<file path="config.mk">
export PLATFORM = asap7
export DESIGN_NAME = fetch_icache
export DESIGN_NICKNAME = d
export VERILOG_FILES = /design/src/rtl/fetch_icache.sv
export SDC_FILE = /design/constraint.sdc
export NUM_CORES = 2
export LEC_CHECK = 0
export BUFFER_PORTS_ARGS = -buffer_cell BUFx2_ASAP7_75t_R
export CELL_PAD_IN_SITES_DETAIL_PLACEMENT = 1
export CELL_PAD_IN_SITES_GLOBAL_PLACEMENT = 2
export CORE_ASPECT_RATIO = 1.25
export CORE_MARGIN = 1.2
export CORE_UTILIZATION = 32
export CORNER = BC
export DETAILED_ROUTE_END_ITERATION = 7
export PLACE_DENSITY_LB_ADDON = 0.1
export SLEW_MARGIN = 20
export SYNTH_ARGS = -nofsm -noshare
export SYNTH_HDL_FRONTEND = slang
export SYNTH_SLANG_ARGS = --single-unit
</file>
<file path="constraint.sdc">
# times in ps, capacitances in fF
create_clock -name clk -period 520 [get_ports clk]
set_input_delay 52 -clock clk [delete_from_list [all_inputs] [get_ports clk]]
set_output_delay 52 -clock clk [all_outputs]
set_load 2 [all_outputs]
</file>
<file path="src/rtl/fetch_icache.sv">
// fetch_icache: instruction-fetch stage with a direct-mapped,
// one-word-per-line instruction cache in front of memctrl.
//
// Hits return in one clock; misses issue a word read on the memctrl
// IF port, refill the line on done and forward the word to decode.
// Jump redirects and decode stalls are handled here as well.
//
// Ports:
//   clk, rst        clock, asynchronous active-high reset
//   rdy             global ready; low freezes every register
//   stall_i         decode cannot accept; outputs are held
//   jump_i          redirect pulse from EX, target on jump_addr_i
//   flush_cache_i   invalidate every line (fence.i)
//   mem_req_i       MEM stage owns memctrl this cycle
//   if_re_o         memctrl IF read enable
//   if_addr_o       memctrl IF byte address
//   mc_busy_i       memctrl busy
//   mc_done_i       memctrl done (shared by IF and MEM)
//   mc_data_i       memctrl read data
//   pc_o            pc of inst_o
//   inst_o          fetched instruction
//   inst_valid_o    pc_o/inst_o valid for decode

module fetch_icache #(
    parameter int                ADDR_W     = 32,
    parameter int                INDEX_BITS = 6,
    parameter logic [ADDR_W-1:0] RESET_PC   = '0
) (
    input  logic              clk,
    input  logic              rst,
    input  logic              rdy,
    input  logic              stall_i,
    input  logic              jump_i,
    input  logic [ADDR_W-1:0] jump_addr_i,
    input  logic              flush_cache_i,
    input  logic              mem_req_i,
    output logic              if_re_o,
    output logic [ADDR_W-1:0] if_addr_o,
    input  logic              mc_busy_i,
    input  logic              mc_done_i,
    input  logic [31:0]       mc_data_i,
    output logic [ADDR_W-1:0] pc_o,
    output logic [31:0]       inst_o,
    output logic              inst_valid_o
);

    localparam int LINES = 1 << INDEX_BITS;
    localparam int TAG_W = ADDR_W - INDEX_BITS - 2;

    typedef enum logic [1:0] {
        S_RUN,
        S_MISS_REQ,
        S_MISS_WAIT
    } state_e;

    state_e state_q, state_d;

    logic [ADDR_W-1:0] pc_q, pc_d;
    logic [ADDR_W-1:0] tgt_q, tgt_d;
    logic [ADDR_W-1:0] pco_q, pco_d;
    logic [31:0]       inst_q, inst_d;
    logic              vld_q, vld_d;
    logic              pend_q, pend_d;
    logic [LINES-1:0]  valid_q, valid_d;

    // Tag/data arrays carry no reset; the valid vector gates them.
    logic [TAG_W-1:0] tag_mem [LINES];
    logic [31:0]      data_mem [LINES];

    logic [INDEX_BITS-1:0] idx;
    logic [TAG_W-1:0]      tag;
    logic [ADDR_W-1:0]     pc_inc;
    logic                  hit;
    logic                  accept;
    logic                  refill;

    assign idx    = pc_q[INDEX_BITS+1:2];
    assign tag    = pc_q[ADDR_W-1:INDEX_BITS+2];
    assign pc_inc = pc_q + ADDR_W'(4);
    assign hit    = valid_q[idx] && (tag_mem[idx] == tag);

    // memctrl latches our request on this edge; MEM has priority.
    assign accept = (state_q == S_MISS_REQ)
                  && !mc_busy_i && !mem_req_i;

    assign if_re_o      = (state_q == S_MISS_REQ);
    assign if_addr_o    = pc_q;
    assign pc_o         = pco_q;
    assign inst_o       = inst_q;
    assign inst_valid_o = vld_q;

    always_comb begin
        state_d = state_q;
        pc_d    = pc_q;
        tgt_d   = tgt_q;
        pco_d   = pco_q;
        inst_d  = inst_q;
        vld_d   = vld_q;
        pend_d  = pend_q;
        refill  = 1'b0;

        unique case (state_q)
            S_RUN: begin
                if (jump_i) begin
                    pc_d  = jump_addr_i;
                    vld_d = 1'b0;
                end else if (!stall_i) begin
                    if (hit) begin
                        inst_d = data_mem[idx];
                        pco_d  = pc_q;
                        vld_d  = 1'b1;
                        pc_d   = pc_inc;
                    end else begin
                        vld_d   = 1'b0;
                        state_d = S_MISS_REQ;
                    end
                end
            end

            S_MISS_REQ: begin
                if (accept) begin
                    state_d = S_MISS_WAIT;
                    // Transaction is committed; remember
                    // the redirect for when it completes.
                    if (jump_i) begin
                        pend_d = 1'b1;
                        tgt_d  = jump_addr_i;
                    end
                end else if (jump_i) begin
                    pc_d    = jump_addr_i;
                    state_d = S_RUN;
                end
            end

            S_MISS_WAIT: begin
                if (jump_i) begin
                    pend_d = 1'b1;
                    tgt_d  = jump_addr_i;
                end
                // Only our read can complete here: MEM was
                // locked out when the request was accepted.
                if (mc_done_i) begin
                    refill  = 1'b1;
                    state_d = S_RUN;
                    if (jump_i) begin
                        pc_d   = jump_addr_i;
                        pend_d = 1'b0;
                    end else if (pend_q) begin
                        pc_d   = tgt_q;
                        pend_d = 1'b0;
                    end else if (!stall_i) begin
                        inst_d = mc_data_i;
                        pco_d  = pc_q;
                        vld_d  = 1'b1;
                        pc_d   = pc_inc;
                    end
                    // Stalled refill: the next unstalled
                    // cycle in RUN hits the new line.
                end
            end

            default: begin
                state_d = S_RUN;
            end
        endcase
    end

    // A refill on a flush edge lands invalid.
    always_comb begin
        valid_d = valid_q;
        if (refill) begin
            valid_d[idx] = 1'b1;
        end
        if (flush_cache_i) begin
            valid_d = '0;
        end
    end

    always_ff @(posedge clk or posedge rst) begin
        if (rst) begin
            state_q <= S_RUN;
            pc_q    <= RESET_PC;
            tgt_q   <= '0;
            pco_q   <= '0;
            inst_q  <= 32'h0;
            vld_q   <= 1'b0;
            pend_q  <= 1'b0;
            valid_q <= '0;
        end else if (rdy) begin
            state_q <= state_d;
            pc_q    <= pc_d;
            tgt_q   <= tgt_d;
            pco_q   <= pco_d;
            inst_q  <= inst_d;
            vld_q   <= vld_d;
            pend_q  <= pend_d;
            valid_q <= valid_d;
        end
    end

    always_ff @(posedge clk) begin
        if (rdy && refill) begin
            tag_mem[idx]  <= tag;
            data_mem[idx] <= mc_data_i;
        end
    end

endmodule

</file>
==> results.toml <==
[status]
outcome = "complete, but fails checks"
violations = "max-slew violations, negative setup slack"

[logic_synthesis]
synth_area_sq_um = 2530
yosysSeqAreaShare_pct = 44.2
ys.flop_type = "DFFHQNx1"
ys_seq_elements = 3780
ys_async_sr_fraction_pct = 5.19
yosysMostFrequentCell = "DFFHQNx1"
yosysTopAreaCellShare_pct = 41.3
yosysTopAreaCell = "DFFHQNx1"
synth_cell_types = 46
synthCells = 19300
yosysWarnings = 1
synth.area.top_cells = "DFFHQNx1, AO21x1, OA21x2, NAND2x1, NOR2x1"
avgSynthCellArea_sq_um = 0.131
synth_common_cells = "DFFHQNx1, AO21x1, OA21x2, NAND2x1, NOR2x1"

[place]
dpl-instance-area_sq_um = 2560
place_congestion = 0.608
hpwl_um = 70300
portBuffers = 170
dp_slack_ps = -59.2
dp.cells = 20000

[route]
via_per_inst = 9.26
drt_wl_total_um = 108000
m2_length_um = 42000
top_layer_used = "M5"
vias = 195000
post_drt_wl_per_cell_um = 5.11
ant_nets = 0
drc_errors = 0
drt_iter0_drc = 3777
drt-pass1-iter-count = 4
wl_m3_um = 56000
m4_length_um = 6270

[worst_setup_path]
worst-setup-path-type = "register to register"
critPathRequiredTime_ps = 620
worstReg2RegStart = "if_addr_o[2]"
ff2ff_path_depth = 17
r2r_setup_slack_ps = -17
startpoint_type = "register"
cp_max_fo = 16
startpoint = "if_addr_o[2]"
cp-end-kind = "register"
r2r-end = "inst_o[27]"
cp.arrival_ps = 637

[die]
core_area_sq_um = 7880
fp.dieW_um = 82.0
dieArea_sq_um = 8350
die_y_um = 102
ios = 171
start_util_pct = 32.2
rows = 367

[pwr]
pwr_density_cell_nw_per_um2 = 13800
ir_worst_vdd_uv = 6130
power_leakage_nw = 1870

[timing]
hold_slack_ps = 21.7
setup_viol = 94
max_freq_ghz = 1.86
hold_viol_final = 0
fin_ws_ps = -17.5
min_period_over_period_pct = 103
maxSlewViolCount = 6
worst_pin_slew_ps = 323
skew_ps = 16.3
finalWorstPathRequiredPeriod_ps = 537
slew_headroom_pct = -0.931

[clock_tree]
cts_root_buf = "BUFx24"
cts.sinks = 3780
path_clk_slew_ps = 16
cts_htree_levels = 4
clock_latency_ps = 128
tritoncts = "built"
clockBufferDepth = 4
cts_buffers = 208

[global_route]
grt_overflow = 0
grt_pass1_wl_um = 137000
track_usage_pct = 14.6
grt_pass1_vias = 160000
grt_max_degree = 73

[run]
drv_cap = 0

[finish]
finish.utilization_pct = 34.8
fin_area_sq_um = 2740
fin_nets = 19700
drive_above_1_share_pct = 34.0
area_delta_synth_final_pct = 8.28
instances_no_fill = 21100
fillers = 42700
antenna_cells = 0

[worst_hold_path]
min_path_type = "input port to asynchronous set/reset pin"
==> report_power, final <==
group	switching, mW	total (mW)	internal [mW]
Sequential	0.527	12.2	11.7
Clock	4.37	10.8	6.43
Combinational	8.53	14.8	6.29
Total	13.4	37.9	24.4
==> flip-flops by register name (all words and copies together) (netlist names) <==
name / cells
data_mem: 2048
if_addr_o: 32
tgt_q: 32
state_q: 2
tag_mem: 1536
pc_o: 32
inst_o: 32
pend_q: 1
inst_valid_o: 1
valid_q: 64
==> how the worst max path moves through the flow <==
stage | slack, ps | endpoint | depth (start not counted)
finish | -17 | inst_o[27] | 17
global route | -16 | inst_o[22] | 15
CTS | 0.3 | pc_o[31] | 17
detailed placement | -59 | if_addr_o[25] | 15
global placement | -56 | if_addr_o[25] | 15
floorplan | 96 | if_addr_o[31] | 14
==> through the flow <==
stage / total power [mW] / TNS (ps)
finish: 37.9 / -938
global route: 38.6 / -145
CTS: 37.4 / 0
detailed placement: 26.6 / -4056
global placement: 26.7 / -3724
floorplan: 22.2 / 0
==> layout make-up <==
cell class | instances | area, sq um | area share [%]
timing repair inverter | 4 | 0.481 | 0.0175
sequential | 3780 | 1120 | 40.8
clock inverter | 56 | 6.68 | 0.243
multi-input combinational | 12700 | 1240 | 45.1
tap | 1287 | 37.5 | 1.37
inverter | 817 | 36.7 | 1.34
clock buffer | 320 | 111 | 4.04
tie | 196 | 8.57 | 0.313
timing repair buffer | 1923 | 186 | 6.78
==> critical path: stages (launching register included) <==
cell and delay [ps]:
DFFASRHQNx1 44, BUFx6f 18, BUFx16f 25, BUFx6f 17, OR2x6 24, BUFx6f 33
OAI21x1 9, AO221x1 21, AO221x1 31, AND4x1 28, BUFx6f 16, OA211x2 22
AND5x1 35, AND5x2 41, BUFx3 24, BUFx12f 16, OA211x2 20, AO21x1 12
==> kinds of logic after synthesis <==
group	synth area share, %
xor+xnor	0.158
flops	44.2
compound gates	28.0
other cells	0.00173
simple gates	20.5
buf+inv	7.20
==> cells in the final DEF (no fill, tap or decap), types with 15 or more instances in the layout <==
cell type	n
OA22x2	256
BUFx4f	48
BUFx12	35
INVx2	27
AOI22x1	23
OR3x1	392
AND3x2	43
NOR2x1	2033
BUFx12f	35
OR4x1	134
DFFHQNx1	3584
BUFx6f	316
OR2x2	48
OA21x2	2309
AO21x1	2741
OA31x2	18
AND3x4	15
AO32x1	64
AO31x2	20
DFFASRHQNx1	196
AOI221x1	35
AND4x1	92
BUFx24	220
BUFx2	812
TIEHIx1	196
INVx3	33
NAND2x1	2050
BUFx3	746
OAI22x1	19
XNOR2x2	25
AOI21x1	158
OA222x2	35
OA211x2	735
AOI211x1	37
INVx1	791
OR3x2	21
AND3x1	185
AO221x1	164
OAI21x1	140
AND2x2	772
==> layer usage <==
metal	global-route usage (%)	vias up
M2	32.7	119000
M4	2.06	986
M5	2.84	0
M6	0	0
M7	0	-
M3	32.7	9770
M1	-	65600
==> repair_timing <==
| action | CTS | global route |
|---|---|---|
| setup buffers | 16 | 69 |
| pin swaps | 13 | 86 |
| hold buffers | 616 | 0 |
| endpoints found under the setup margin | 97 | 95 |
| hold endpoints to repair | 1625 | 0 |
| gates resized for setup | 40 | 171 |
| cloned | 6 | 22 |
No activity file was read; power rests on OpenSTA's default activity.
